`src/rtl/hazard_sequencer.sv`:
```
// hazard_sequencer: pipeline hazard/stall controller for the 5-stage core.
// Registers ALU operand forwarding selects, detects load-use hazards, flushes
// IF/ID on taken branches and holds the pipe while the multi-cycle MDU runs.
//
// Ports
//   clk, reset                 clock; synchronous active-high reset
//   id_rs1, id_rs2             source registers of the instruction in ID
//   id_use_rs1, id_use_rs2     ID instruction actually reads rs1 / rs2
//   ex_rd, ex_regwrite         EX destination and write enable
//   ex_is_load                 EX instruction is a load
//   mem_rd, mem_regwrite       MEM destination and write enable
//   branch_taken               EX resolved a taken branch/jump
//   mdu_start, mdu_done        MDU issue from EX / MDU result valid
//   stall_if, stall_id         hold PC + IF/ID / hold ID instruction (same cycle)
//   stall_ex                   hold EX/MEM while the MDU occupies EX
//   bubble_ex, bubble_mem      inject NOP into ID/EX / EX/MEM
//   flush_ifid                 clear IF/ID to NOP
//   fwd_rs1, fwd_rs2           operand select: 00 regfile, 01 EX/MEM, 10 MEM/WB
//   mdu_timeout                sticky error, MDU exceeded MDU_TIMEOUT cycles
//   stall_cycles               saturating count of cycles with stall_id=1
module hazard_sequencer #(
  parameter int unsigned MDU_TIMEOUT = 64,
  parameter int unsigned CNT_W       = 16
) (
  input  logic             clk,
  input  logic             reset,
  input  logic [4:0]       id_rs1,
  input  logic [4:0]       id_rs2,
  input  logic             id_use_rs1,
  input  logic             id_use_rs2,
  input  logic [4:0]       ex_rd,
  input  logic             ex_regwrite,
  input  logic             ex_is_load,
  input  logic [4:0]       mem_rd,
  input  logic             mem_regwrite,
  input  logic             branch_taken,
  input  logic             mdu_start,
  input  logic             mdu_done,
  output logic             stall_if,
  output logic             stall_id,
  output logic             stall_ex,
  output logic             bubble_ex,
  output logic             bubble_mem,
  output logic             flush_ifid,
  output logic [1:0]       fwd_rs1,
  output logic [1:0]       fwd_rs2,
  output logic             mdu_timeout,
  output logic [CNT_W-1:0] stall_cycles
);

  localparam int unsigned TW = $clog2(MDU_TIMEOUT + 1);

  localparam logic [1:0] FWD_RF  = 2'b00;
  localparam logic [1:0] FWD_EX  = 2'b01;
  localparam logic [1:0] FWD_MEM = 2'b10;

  typedef enum logic {RUN, MDU_WAIT} state_t;

  state_t           state_q, state_d;
  logic [TW-1:0]    wcnt_q, wcnt_d;
  logic             to_q, to_d;
  logic [1:0]       fwd1_q, fwd1_d;
  logic [1:0]       fwd2_q, fwd2_d;
  logic [CNT_W-1:0] sc_q, sc_d;

  // Source/destination matches; x0 never matches so it never stalls or forwards
  logic rs1_ex, rs2_ex, rs1_mem, rs2_mem, load_use;

  assign rs1_ex   = id_use_rs1 && (id_rs1 != 5'd0) && ex_regwrite  && (ex_rd  == id_rs1);
  assign rs2_ex   = id_use_rs2 && (id_rs2 != 5'd0) && ex_regwrite  && (ex_rd  == id_rs2);
  assign rs1_mem  = id_use_rs1 && (id_rs1 != 5'd0) && mem_regwrite && (mem_rd == id_rs1);
  assign rs2_mem  = id_use_rs2 && (id_rs2 != 5'd0) && mem_regwrite && (mem_rd == id_rs2);
  assign load_use = ex_is_load && (rs1_ex || rs2_ex);

  // State and bookkeeping registers
  always_ff @(posedge clk) begin
    if (reset) begin
      state_q <= RUN;
      wcnt_q  <= '0;
      to_q    <= 1'b0;
      fwd1_q  <= FWD_RF;
      fwd2_q  <= FWD_RF;
      sc_q    <= '0;
    end else begin
      state_q <= state_d;
      wcnt_q  <= wcnt_d;
      to_q    <= to_d;
      fwd1_q  <= fwd1_d;
      fwd2_q  <= fwd2_d;
      sc_q    <= sc_d;
    end
  end

  // Next state and same-cycle pipeline controls
  always_comb begin
    state_d    = state_q;
    wcnt_d     = wcnt_q;
    to_d       = to_q;
    stall_if   = 1'b0;
    stall_id   = 1'b0;
    stall_ex   = 1'b0;
    bubble_ex  = 1'b0;
    bubble_mem = 1'b0;
    flush_ifid = 1'b0;

    case (state_q)
      RUN: begin
        if (branch_taken) begin
          flush_ifid = 1'b1;
          bubble_ex  = 1'b1;
        end else if (mdu_start) begin
          stall_if = 1'b1;
          stall_id = 1'b1;
          state_d  = MDU_WAIT;
          wcnt_d   = TW'(1);
        end else if (load_use) begin
          stall_if  = 1'b1;
          stall_id  = 1'b1;
          bubble_ex = 1'b1;
        end
      end
      MDU_WAIT: begin
        if (mdu_done) begin
          state_d = RUN;
        end else begin
          stall_if   = 1'b1;
          stall_id   = 1'b1;
          stall_ex   = 1'b1;
          bubble_mem = 1'b1;
          // Stalls stay up through the expiring cycle and drop on the next one
          if (wcnt_q == TW'(MDU_TIMEOUT)) begin
            to_d    = 1'b1;
            state_d = RUN;
          end else begin
            wcnt_d = wcnt_q + TW'(1);
          end
        end
      end
      default: state_d = RUN;
    endcase

    if (reset) begin
      stall_if   = 1'b0;
      stall_id   = 1'b0;
      stall_ex   = 1'b0;
      bubble_ex  = 1'b0;
      bubble_mem = 1'b0;
      flush_ifid = 1'b0;
    end
  end

  // Forwarding selects track the instruction leaving ID; EX beats MEM, loads
  // in EX cannot forward (that case stalls instead)
  always_comb begin
    fwd1_d = fwd1_q;
    fwd2_d = fwd2_q;
    if (flush_ifid) begin
      fwd1_d = FWD_RF;
      fwd2_d = FWD_RF;
    end else if (!stall_id) begin
      fwd1_d = (rs1_ex && !ex_is_load) ? FWD_EX : (rs1_mem ? FWD_MEM : FWD_RF);
      fwd2_d = (rs2_ex && !ex_is_load) ? FWD_EX : (rs2_mem ? FWD_MEM : FWD_RF);
    end
  end

  // Saturating stall counter
  always_comb begin
    sc_d = sc_q;
    if (stall_id && (sc_q != {CNT_W{1'b1}})) begin
      sc_d = sc_q + CNT_W'(1);
    end
  end

  assign fwd_rs1      = fwd1_q;
  assign fwd_rs2      = fwd2_q;
  assign mdu_timeout  = to_q;
  assign stall_cycles = sc_q;

endmodule

```
`config.mk`:
```
export PLATFORM = ihp-sg13g2
export DESIGN_NAME = hazard_sequencer
export DESIGN_NICKNAME = d
export VERILOG_FILES = /design/src/rtl/hazard_sequencer.sv
export SDC_FILE = /design/constraint.sdc
export NUM_CORES = 1
export LEC_CHECK = 0
export ABC_AREA = 1
export BUFFER_PORTS_ARGS = -buffer_cell sg13g2_buf_4
export CORE_MARGIN = 25
export CORE_UTILIZATION = 42
export DETAILED_ROUTE_END_ITERATION = 12
export MAX_ROUTING_LAYER = Metal4
export PLACE_DENSITY = 0.78
export SLEW_MARGIN = 20
export SYNTH_ARGS = -nofsm -noshare
export SYNTH_HDL_FRONTEND = slang
export SYNTH_SLANG_ARGS = --single-unit
```
`constraint.sdc`:
```
create_clock -name clk -period 2.9 [get_ports clk]
set_clock_uncertainty 0.1 [all_clocks]
set_input_delay 0 -clock clk [delete_from_list [all_inputs] [get_ports clk]]
set_output_delay 0 -clock clk [all_outputs]
set_load 0.1 [all_outputs]
```
Word level (Yosys, flattened, before mapping)
Cells that the tools add are included.
Widths: inputs -> output; s select.
- bits in registers: 29
- input bits: 30
- output and inout port bits: 27
- word-level logic and storage cells: 70
- $add $sub $neg: 2
- equal/unequal tests: 10
- multiplexer cells: 29
- bitwise operators: 2
- reductions and logical operators: 21
- operator list (cell ; count):
    $mux 7 ; 4
    $eq 5x5->1 ; 4
    $mux 1 ; 18
    $add 16x1->16 const B ; 1
    $ne 16x16->1 const B ; 1
    $logic_and 1x1->1 ; 14
    $pmux 7 s2 ; 1
    $reduce_bool 5->1 ; 2
    $mux 2 ; 4
    $ne 2x2->1 const B ; 4
    $add 7x1->7 const B ; 1
    $eq 7x7->1 const B ; 1
    $pmux 1 s2 ; 2
    $reduce_and 4->1 ; 1
    $reduce_and 3->1 ; 1
    $not 1->1 ; 2
    $reduce_or 2->1 ; 1
    $logic_not 1->1 ; 1
    $logic_or 1x1->1 ; 1

Logic depth before layout (Yosys ltp)
Gate-level depths: netlist (run 1).
- depth after elaboration: 12
- gate-level depth with buffers: 14
- mapped depth without buffers: 14

Worst setup path after synthesis (run 1)
Ideal clock, no wire load.
- kind: reg2out
- start point: register state_q
- end point: output port stall_if
- arrival: 2.565 ns
- slack: 0.235 ns
- cell stages (with the launch flop): 7
- cells stage by stage: dfrbpq_1 -> inv_1 -> nor3_1 -> a21oi_1 -> inv_2 -> buf_1 -> buf_1
- cells in the longest elaborated chain, start to end: 3
- ends and longest elaborated chain (what ; line ; source):
    from (decl) ; 59 ; state_t state_q, state_d;
    from (signal assigned) ; 85 ; state_q <= state_d;
    $not 1->1 ; -- ;
    $pmux 1 s2 * ; -- ;
    $mux 1 * ; -- ;
    to (decl) ; 39 ; output logic stall_if,
Every way passes the cells marked *; elsewhere a longest branch is shown, timed or not.

Worst setup path after layout (run 1)
- start point: register sc_q[0] (netlist: stall_cycles[0])
- end point: register sc_q[2] (netlist: stall_cycles[2])
- cells in the longest elaborated chain, start to end: 2
- elaborated cells on any way between the ends: 3
- classes of those cells: add/sub (1); eq/ne (1); reduce/logical (1)
- ends and longest elaborated chain (what ; line ; source):
    from (decl) ; 64 ; logic [CNT_W-1:0] sc_q, sc_d;
    from (signal assigned) ; 83 ; sc_q <= '0;
    from (signal assigned) ; 90 ; sc_q <= sc_d;
    branches (longest 2 deep; another with $add 16x1->16) ; -- ;
Several ways; the timed one is not identified.
A chain may end at the register's enable or synchronous reset.

==> impl_metrics.sql, run 1 <==
INSERT INTO impl_metrics (metric_group, metric, value, unit) VALUES
('run_status', 'run_status', 'finished, final reports clean', ''),
('setup_path', 'worst-endpoint-required', '2.90', 'ns'),
('global_routing', 'grtUsageTotal', '8.12', '%'),
('cts', 'tritoncts_clock_tree', 'built', ''),
('final_layout', 'insertedDiodeCount', '0', ''),
('flow_run', 'cap_viol_max_count', '0', ''),
('setup_path', 'crit_arrival', '2.26', 'ns'),
('routing', 'route.detailed.drc', '0', ''),
('final_layout', 'final_util', '60.2', '%'),
('setup_path', 'timing.critical_path.max_delay_family', 'simple AND/OR/NAND/NOR gates', ''),
('yosys', 'synth_cells', '251', ''),
('cts', 'ctsHtreeMaxLevel', '3', ''),
('global_routing', 'grt_pass1_vias', '1960', ''),
('setup_path', 'path_common_cell', 'nor3_2', ''),
('yosys', 'synth_ff_type', 'dfrbpq_1', ''),
('setup_path', 'critPathBufInv', '2', ''),
('routing', 'detail_route.first_pass.iterations', '4', ''),
('pwr', 'p_leak', '225', 'nW'),
('global_routing', 'gr-usage-metal4', '0', '%'),
('place', 'preCtsSetupSlack', '0.665', 'ns'),
('place', 'buffer_ports.inserted', '56', ''),
('sta', 'fin_crit_sh', '78.2', '%'),
('yosys', 'post-synth-top-area-fraction', '40.1', '%'),
('yosys', 'synth_area', '3550', 'sq um'),
('setup_path', 'setup.worst_path.start_class', 'flop', ''),
('routing', 'antenna_violating_nets_post_route', '0', ''),
('worst_hold_path', 'hp-class', 'in -> reg', ''),
('floorplanning', 'initial_core_util', '44.7', '%'),
('global_routing', 'globalRoutemetal2Util', '15.0', '%'),
('floorplanning', 'row_count', '23', ''),
('cts', 'insertion_delay', '0.22', 'ns'),
('sta', 'fin_worst_hold_slack', '0.0141', 'ns'),
('floorplanning', 'ios', '57', ''),
('worst_hold_path', 'worstHoldPathCells', '5', ''),
('place', 'place.gp.congestion', '0.694', ''),
('sta', 'rsz0062_at_grt', 'no', ''),
('cts', 'postCtsSetupBuffers', '0', ''),
('global_routing', 'grtUsagemetal3', '9.04', '%'),
('sta', 'worst_slew_pin_slew', '0.270', 'ns'),
('yosys', 'ys_ff_latch', '29', ''),
('cts', 'ctsResizeCount', '0', ''),
('sta', 'hold_viol_final', '0', ''),
('cts', 'post_cts_hold_buffer_count', '5', ''),
('yosys', 'synthesis.area_per_instance', '14.1', 'sq um'),
('floorplanning', 'fp.coreArea', '7930', 'sq um'),
('place', 'place_hpwl', '6550', 'microns'),
('place', 'post-place-cells', '337', ''),
('sta', 'drv_fanout', '0', ''),
('yosys', 'synth_top_cells_by_count', 'dfrbpq_1 (29), nand2_1 (26), inv_1 (23), nand3_1 (21), nor2_1 (19)', ''),
('setup_path', 'worst_path_max_stage_delay', '0.28', 'ns'),
('final_layout', 'fin_nets', '383', ''),
('setup_path', 'cp_slowest_cell', 'nand4_1', ''),
('final_layout', 'fraction_of_final_layout_cells_with_drive_strength_greater_than_1', '27.1', '%'),
('setup_path', 'path_max_fanout', '8', ''),
('cts', 'cts_inserted_buffers', '9', ''),
('yosys', 'synth_largest_area_cell', 'dfrbpq_1', ''),
('floorplanning', 'nWellTaps', '0', ''),
('sta', 'timing.final.max_slew_violations', '0', ''),
('yosys', 'synthesis.yosys.warnings', '1', ''),
('global_routing', 'busiest_layer', 'Metal2', ''),
('setup_path', 'setup.worst_path.end_class', 'flop', ''),
('pwr', 'vdd_ir_drop_max', '0.00156', 'V'),
('global_routing', 'antenna_found_initial', '0', ''),
('global_routing', 'wire_length_of_the_first_global_routing_pass', '12800', 'microns'),
('pwr', 'power.total', '0.947', 'mW'),
('yosys', 'yosys.cell_count.top_type', 'dfrbpq_1', ''),
('yosys', 'synth.area.top_cells', 'dfrbpq_1 (40%), xnor2_1 (6.1%), xor2_1 (5.7%)', ''),
('yosys', 'share_of_the_yosys_chip_area_belonging_to_registers', '40.1', '%'),
('floorplanning', 'horizontal_extent_of_the_die', '142', 'microns'),
('final_layout', 'flow.area_growth_from_synthesis', '34.6', '%'),
('setup_path', 'critical_path_cell_count', '12', '');
flip-flops by register name, summed over array words and instances (netlist names):
name          cells
stall_cycles     16
wcnt_q            7
fwd_rs1           2
fwd_rs2           2
mdu_timeout       1
state_q           1
worst reg2reg max path, stage delays in order, from the launching register on:
cell and delay, ns:
dfrbpq_1 0.25, nand2_2 0.12, nor3_2 0.15, nand4_1 0.23, nor3_2 0.20, nand4_1 0.28
nor3_2 0.17, nand3_1 0.14, buf_1 0.16, buf_1 0.17, nand3_1 0.07, nand2_1 0.05
nor2_1 0.07
layer usage:
metal,routed length (microns),up-vias
Metal1,-,1024
Metal2,4170,794
Metal3,3500,46
Metal4,177,0
Metal5,0,-
final timing paths:
check / from / slack (ns) / endpoint
max: stall_cycles[0]$_SDFFE_PP0P_ / 0.63 / stall_cycles[2]$_SDFFE_PP0P_
min reg2reg: wcnt_q[5]$_SDFFE_PP0P_ / 0.19 / wcnt_q[5]$_SDFFE_PP0P_
max reg2reg: stall_cycles[0]$_SDFFE_PP0P_ / 0.63 / stall_cycles[2]$_SDFFE_PP0P_
min: id_use_rs2 / 0.01 / fwd_rs2[1]$_SDFFE_PP0N_
where the power goes:
group / switching (mW) / total, mW / internal [mW]
sequential: 0.00982 / 0.567 / 0.557
clock: 0.0938 / 0.210 / 0.116
combinational: 0.105 / 0.170 / 0.0651
total: 0.209 / 0.947 / 0.738
area by class of cell:
cell class	count	area, sq um
Sequential cell	29	1420
Clock buffer	9	131
Clock inverter	3	16.3
Fill cell	430	3160
Timing Repair Buffer	71	967
Inverter	26	158
Tie cell	29	210
Multi-Input combinational cell	187	1870
cell usage in the layout, fill, tap and decap left out, types with 6 or more instances in the layout:
cell type	synthesis	layout
nand2_1	26	26
nor2_2	16	16
nor2b_1	6	6
nor2_1	19	19
nor3_1	14	14
tiehi	1	29
o21ai_1	12	12
dfrbpq_1	29	29
buf_1	4	10
a21oi_1	15	15
buf_4	2	65
xor2_1	14	14
nand3_1	21	21
xnor2_1	15	15
inv_1	23	26
nand2_2	7	7
kinds of logic (layout without fill, tap and decap cells):
logic type | Yosys count | count (layout) | share of synthesized area [%]
AOI/OAI and AO/OA | 29 | 29 | 7.72
xor gates and xnor gates | 29 | 29 | 11.9
buffers and inverters | 34 | 109 | 7.01
DFF | 29 | 29 | 40.1
other | 1 | 29 | 0.205
and+or+nand+nor | 129 | 129 | 33.1
Power figures use the tool's default switching activity.
==> run 2: changes to the inputs <==
==> constraint.sdc (replaced) <==
create_clock -name clk -period 2.3 [get_ports clk]
set_clock_uncertainty 0.1 [all_clocks]
set_input_delay 0 -clock clk [delete_from_list [all_inputs] [get_ports clk]]
set_output_delay 0 -clock clk [all_outputs]
set_load 0.1 [all_outputs]
==> impl_metrics.sql, run 2 (synthesis results as in run 1) <==
INSERT INTO impl_metrics (metric_group, metric, value, unit) VALUES
('final_layout', 'fill_cells', '432', ''),
('setup_path', 'crit-reg2reg-capture', 'stall_cycles[1]$_SDFFE_PP0P_', ''),
('flow_run', 'cap_viol_max_count', '0', ''),
('global_routing', 'globalRoute.totalOverflow', '0', ''),
('setup_path', 'crit_arrival', '2.06', 'ns'),
('cts', 'tritoncts_clock_tree', 'built', ''),
('setup_path', 'critPathCapture', 'stall_cycles[1]$_SDFFE_PP0P_', ''),
('pwr', 'power.total', '1.20', 'mW'),
('floorplanning', 'nWellTaps', '0', ''),
('final_layout', 'insertedDiodeCount', '0', ''),
('global_routing', 'grt_max_degree', '9', ''),
('place', 'place_hpwl', '6250', 'microns'),
('cts', 'cts_inserted_buffers', '9', ''),
('sta', 'slew-limit-headroom', '90.8', '%'),
('routing', 'antenna_violating_nets_post_route', '0', ''),
('worst_hold_path', 'holdCritStartpoint', 'id_rs2[3]', ''),
('setup_path', 'r2r_setup_slack', '0.23', 'ns'),
('floorplanning', 'fp.coreArea', '7930', 'sq um'),
('worst_hold_path', 'hp-class', 'in -> reg', ''),
('global_routing', 'grt_pass1_vias', '1929', ''),
('final_layout', 'fraction_of_final_layout_cells_with_drive_strength_greater_than_1', '27.5', '%'),
('cts', 'clk_root_buffer_cell', 'buf_4', ''),
('cts', 'insertion_delay', '0.22', 'ns'),
('routing', 'route.detailed.drc', '0', ''),
('place', 'buffer_ports.inserted', '56', ''),
('setup_path', 'setup.worst_path.end_class', 'flop', ''),
('setup_path', 'path_max_fanout', '8', ''),
('sta', 'drv_fanout', '0', ''),
('setup_path', 'worstRegToRegCells', '13', ''),
('final_layout', 'max_ffs_per_register', '16', ''),
('setup_path', 'setup.worst_path.start_class', 'flop', ''),
('sta', 'fin_crit_sh', '89.8', '%'),
('sta', 'setup_viol', '0', ''),
('setup_path', 'criticalPathCategory', 'reg -> reg', ''),
('floorplanning', 'die_area', '20100', 'sq um'),
('final_layout', 'layout_common_cells', 'buf_4 (65), dfrbpq_1 (29), tiehi (29), inv_1 (26), nand2_1 (26)', ''),
('floorplanning', 'row_count', '23', ''),
('sta', 'finalCriticalPeriod', '2.07', 'ns'),
('sta', 'worst_slack', '0.234', 'ns'),
('cts', 'max-clock-path-buffers', '2', ''),
('sta', 'hold_viol_final', '0', ''),
('routing', 'detail_route.first_pass.iterations', '4', ''),
('sta', 'worst_slew_pin_slew', '0.230', 'ns'),
('pwr', 'vdd_ir_drop_max', '0.00144', 'V'),
('cts', 'tritoncts_num_sinks', '29', ''),
('setup_path', 'worst-endpoint-required', '2.30', 'ns'),
('sta', 'rsz0062_at_grt', 'no', ''),
('final_layout', 'layout_commonest_cell', 'buf_4', ''),
('routing', 'routedWlPerCell', '21.0', 'microns'),
('sta', 'finalSetupTns', '0', 'ns'),
('routing', 'post_drt_via_cell_ratio', '5.03', ''),
('routing', 'routed_wl', '7580', 'microns'),
('floorplanning', 'ios', '57', ''),
('final_layout', 'fin_nets', '389', ''),
('place', 'preCtsSetupSlack', '0.155', 'ns'),
('cts', 'cts.clk_slew.worst_paths', '0.04', 'ns'),
('setup_path', 'cp-startpoint', 'stall_cycles[0]$_SDFFE_PP0P_', ''),
('sta', 'timing.final.max_slew_violations', '0', ''),
('floorplanning', 'horizontal_extent_of_the_die', '142', 'microns'),
('global_routing', 'wire_length_of_the_first_global_routing_pass', '12200', 'microns'),
('setup_path', 'regToRegStartpoint', 'stall_cycles[0]$_SDFFE_PP0P_', ''),
('place', 'place.gp.congestion', '0.703', ''),
('routing', 'drt-initial-drc-count', '110', ''),
('global_routing', 'antenna_found_initial', '0', ''),
('cts', 'ctsHtreeMaxLevel', '3', ''),
('run_status', 'run_status', 'finished, final reports clean', ''),
('final_layout', 'flow.area_growth_from_synthesis', '37.1', '%'),
('sta', 'max_freq', '484', 'MHz'),
('pwr', 'p_leak', '221', 'nW'),
('floorplanning', 'initial_core_util', '44.7', '%'),
('routing', 'num_vias', '1810', ''),
('pwr', 'p_per_area', '247', 'nW/um^2'),
('worst_hold_path', 'worstHoldPathCells', '6', ''),
('global_routing', 'grtUsageTotal', '7.78', '%'),
('floorplanning', 'chipHeight', '142', 'microns');
-- run 2: changes by cell type in the layout (fill, tap and decap cells not counted), sizes merged --
| cell | before | now |
|---|---|---|
| buf | 75 | 77 |
| dlygate4sd3 | 5 | 9 |
-- run 2: worst min path at each step --
stage,endpoint,slack (ns)
floorplan,bubble_mem,0.03
global placement,wcnt_q[2]$_SDFFE_PP0P_,0.07
detailed placement,wcnt_q[2]$_SDFFE_PP0P_,0.07
CTS,fwd_rs2[1]$_SDFFE_PP0N_,0.02
global route,fwd_rs2[1]$_SDFFE_PP0N_,0.04
finish,fwd_rs2[1]$_SDFFE_PP0N_,0.02
-- run 2: what timing repair did --
item,in CTS,in global routing
endpoints found under the hold margin,11,0
gates resized for setup,0,1
hold buffers,9,0
setup buffers,0,2
setup endpoints to repair,0,7
-- run 2: worst max-delay path: stages (launching register included) --
cell and delay [ns]:
dfrbpq_1 0.25, nand2_2 0.10, nor3_2 0.14, nand4_1 0.14, buf_2 0.11, nor3_2 0.14
nand4_1 0.23, nor3_2 0.14, nand3_1 0.13, buf_2 0.14, buf_1 0.14, nand3_1 0.06
nand2_1 0.05, nor2_1 0.07
-- run 2: power breakdown --
part           switching [mW]  total [mW]  internal, mW
logic                   0.132       0.217        0.0856
clock network           0.124       0.271         0.147
registers              0.0119       0.714         0.702
-- run 2: area by class of cell --
class	count	area (sq um)	share of cell area [%]
tie cells	29	210	4.33
clock buffers	9	131	2.69
repair buffers	77	1050	21.6
inverters	26	158	3.25
flip-flops and latches	29	1420	29.2
clock inverters	3	16.3	0.336
multi-input cells	187	1880	38.6
-- run 2: stage by stage --
step           util [%]  instances  hold WS, ns  area (sq um)
3_3_place_gp       57.4        337       0.0697          4550
4_1_cts            61.1        358       0.0177          4850
3_5_place_dp       57.4        337       0.0712          4550
2_1_floorplan         -        279       0.0319          3760
6_report           61.4        360       0.0175          4860
5_1_grt            61.4        360       0.0380          4860
-- run 2: per-layer routing --
metal   track usage, %  routed length (microns)  vias up  part of all wire [%]
Metal5               -                        0        -                     0
Metal4          0.0930                      126        0                   1.7
Metal3            9.11                     3530       31                    47
Metal2            13.7                     3920      747                    52
Metal1               -                        -     1032                     -
==> run 3: changes to the inputs <==
--- a/config.mk
+++ b/config.mk
@@ -7,7 +7,7 @@
 export LEC_CHECK = 0
 export ABC_AREA = 1
 export BUFFER_PORTS_ARGS = -buffer_cell sg13g2_buf_4
-export CORE_MARGIN = 25
+export CORE_MARGIN = 20
 export CORE_UTILIZATION = 42
 export DETAILED_ROUTE_END_ITERATION = 12
 export MAX_ROUTING_LAYER = Metal4
==> impl_metrics.sql, run 3 (synthesis results as in run 1) <==
INSERT INTO impl_metrics (metric_group, metric, value, unit) VALUES
('cts', 'tritoncts_num_sinks', '29', ''),
('setup_path', 'worst-endpoint-required', '2.30', 'ns'),
('cts', 'tritoncts_clock_tree', 'built', ''),
('routing', 'detail_route.first_pass.iterations', '4', ''),
('worst_hold_path', 'worstHoldPathCells', '5', ''),
('setup_path', 'worstRegToRegCells', '12', ''),
('global_routing', 'globalRoute.totalOverflow', '0', ''),
('sta', 'slew-limit-headroom', '91.4', '%'),
('pwr', 'power.total', '1.20', 'mW'),
('place', 'place.gp.congestion', '0.740', ''),
('final_layout', 'fin_nets', '387', ''),
('sta', 'drv_fanout', '0', ''),
('routing', 'routed_wl', '7400', 'microns'),
('cts', 'cts_inserted_buffers', '9', ''),
('cts', 'insertion_delay', '0.22', 'ns'),
('final_layout', 'insertedDiodeCount', '0', ''),
('final_layout', 'layout_commonest_cell', 'buf_4', ''),
('floorplanning', 'initial_core_util', '44.5', '%'),
('setup_path', 'regToRegStartpoint', 'stall_cycles[0]$_SDFFE_PP0P_', ''),
('setup_path', 'criticalPathCategory', 'reg -> reg', ''),
('routing', 'routedWlPerCell', '20.7', 'microns'),
('flow_run', 'cap_viol_max_count', '0', ''),
('final_layout', 'fraction_of_final_layout_cells_with_drive_strength_greater_than_1', '27.1', '%'),
('routing', 'num_vias', '1820', ''),
('floorplanning', 'fp.coreArea', '7970', 'sq um'),
('sta', 'fin_crit_sh', '92.7', '%'),
('routing', 'post_drt_via_cell_ratio', '5.08', ''),
('setup_path', 'path_common_cell', 'nor3_2', ''),
('pwr', 'p_leak', '222', 'nW'),
('floorplanning', 'horizontal_extent_of_the_die', '132', 'microns'),
('global_routing', 'antenna_found_initial', '0', ''),
('final_layout', 'layout_common_cells', 'buf_4 (65), dfrbpq_1 (29), tiehi (29), inv_1 (26), nand2_1 (26)', ''),
('setup_path', 'cp_slowest_cell', 'dfrbpq_1', ''),
('routing', 'antenna_violating_nets_post_route', '0', ''),
('sta', 'max_freq', '469', 'MHz'),
('setup_path', 'setup.worst_path.end_class', 'flop', ''),
('final_layout', 'max_ffs_per_register', '16', ''),
('pwr', 'vdd_ir_drop_max', '0.00243', 'V'),
('worst_hold_path', 'holdCritStartpoint', 'id_use_rs2', ''),
('setup_path', 'worst_path_max_stage_delay', '0.25', 'ns'),
('routing', 'drt-initial-drc-count', '62', ''),
('global_routing', 'grtUsageTotal', '8.45', '%'),
('floorplanning', 'nWellTaps', '0', ''),
('sta', 'worst_slew_pin_slew', '0.216', 'ns'),
('setup_path', 'cp-startpoint', 'stall_cycles[0]$_SDFFE_PP0P_', ''),
('cts', 'max-clock-path-buffers', '2', ''),
('sta', 'timing.final.max_slew_violations', '0', ''),
('sta', 'finalCriticalPeriod', '2.13', 'ns'),
('floorplanning', 'ios', '57', ''),
('final_layout', 'flow.area_growth_from_synthesis', '35.9', '%'),
('setup_path', 'setup.worst_path.start_class', 'flop', ''),
('sta', 'rsz0062_at_grt', 'no', ''),
('cts', 'cts.clk_slew.worst_paths', '0.04', 'ns'),
('floorplanning', 'die_area', '17400', 'sq um'),
('pwr', 'p_per_area', '249', 'nW/um^2'),
('cts', 'ctsHtreeMaxLevel', '3', ''),
('global_routing', 'grt_max_degree', '9', ''),
('global_routing', 'wire_length_of_the_first_global_routing_pass', '11600', 'microns'),
('setup_path', 'path_max_fanout', '8', ''),
('floorplanning', 'row_count', '23', ''),
('setup_path', 'crit_arrival', '2.13', 'ns'),
('sta', 'finalSetupTns', '0', 'ns'),
('worst_hold_path', 'hp-class', 'in -> reg', ''),
('cts', 'clk_root_buffer_cell', 'buf_4', ''),
('run_status', 'run_status', 'finished, final reports clean', ''),
('global_routing', 'grt_pass1_vias', '1877', ''),
('place', 'place_hpwl', '5940', 'microns'),
('floorplanning', 'chipHeight', '132', 'microns'),
('routing', 'route.detailed.drc', '0', ''),
('place', 'buffer_ports.inserted', '56', ''),
('sta', 'setup_viol', '0', ''),
('setup_path', 'crit_path_cell_trace', 'nand2_2, nor3_2, nand4_1, nor3_2, nand4_1, nor3_2, nand3_1, buf_1, buf_1, nand3_1, nand2_2, nor2_2', ''),
('sta', 'hold_viol_final', '0', '');
==> run 3: cell types whose count changed in the layout (fill, tap and decap cells not counted) <==
| cell | change |
|---|---|
| dlygate4sd3_1 | -3 |
| buf_1 | +3 |
| buf_2 | -2 |
==> run 3: metal layers <==
| layer | GRT usage (%) | routed length, microns |
|---|---|---|
| Metal5 | - | 0 |
| Metal4 | 0 | 108 |
| Metal2 | 15.2 | 3890 |
| Metal3 | 9.74 | 3400 |
==> run 3: metrics by stage <==
step | worst slack (ns) | util (%) | std cells | cell area, sq um | hold slack, ns
4_1_cts | 0.132 | 60.2 | 355 | 4800 | 0.00137
3_3_place_gp | 0.284 | 57.1 | 337 | 4550 | 0.0726
6_report | 0.168 | 60.5 | 358 | 4820 | 0.00682
5_1_grt | 0.00335 | 60.5 | 358 | 4820 | 0.0123
2_1_floorplan | 0.161 | - | 279 | 3760 | 0.0319
3_5_place_dp | 0.156 | 57.1 | 337 | 4550 | 0.0744
==> run 3: final timing paths <==
check | endpoint | slack, ns
min | fwd_rs2[1]$_SDFFE_PP0N_ | 0.007
max | stall_cycles[4]$_SDFFE_PP0P_ | 0.17
min reg2reg | wcnt_q[5]$_SDFFE_PP0P_ | 0.19
max reg2reg | stall_cycles[4]$_SDFFE_PP0P_ | 0.17
==> run 3: timing repair <==
action                                  4_1_cts  5_1_grt
hold endpoints to repair                      9        0
gates resized for setup                       0        0
setup buffers                                 0        3
hold buffers                                  6        0
endpoints found under the setup margin        0        8
==> run 3: worst max-delay path: cells and delay by family (launching register included) <==
| kind | cells | cell delay, ns |
|---|---|---|
| buffers and inverters | 2 | 0.32 |
| flip-flops | 1 | 0.25 |
| AND/OR/NAND/NOR | 10 | 1.34 |
==> run 3: cell type report <==
type	instances	area, sq um
clock buffers	9	131
clock inverters	3	16.3
fillers	460	3150
inverters	26	158
multi-input cells	187	1880
flip-flops and latches	29	1420
tie cells	29	210
repair buffers	75	1010
==> run 3: where the power goes <==
part           internal (mW)  switching (mW)  total (mW)
sequential             0.702          0.0121       0.714
clock                  0.147           0.128       0.275
combinational         0.0824           0.131       0.213
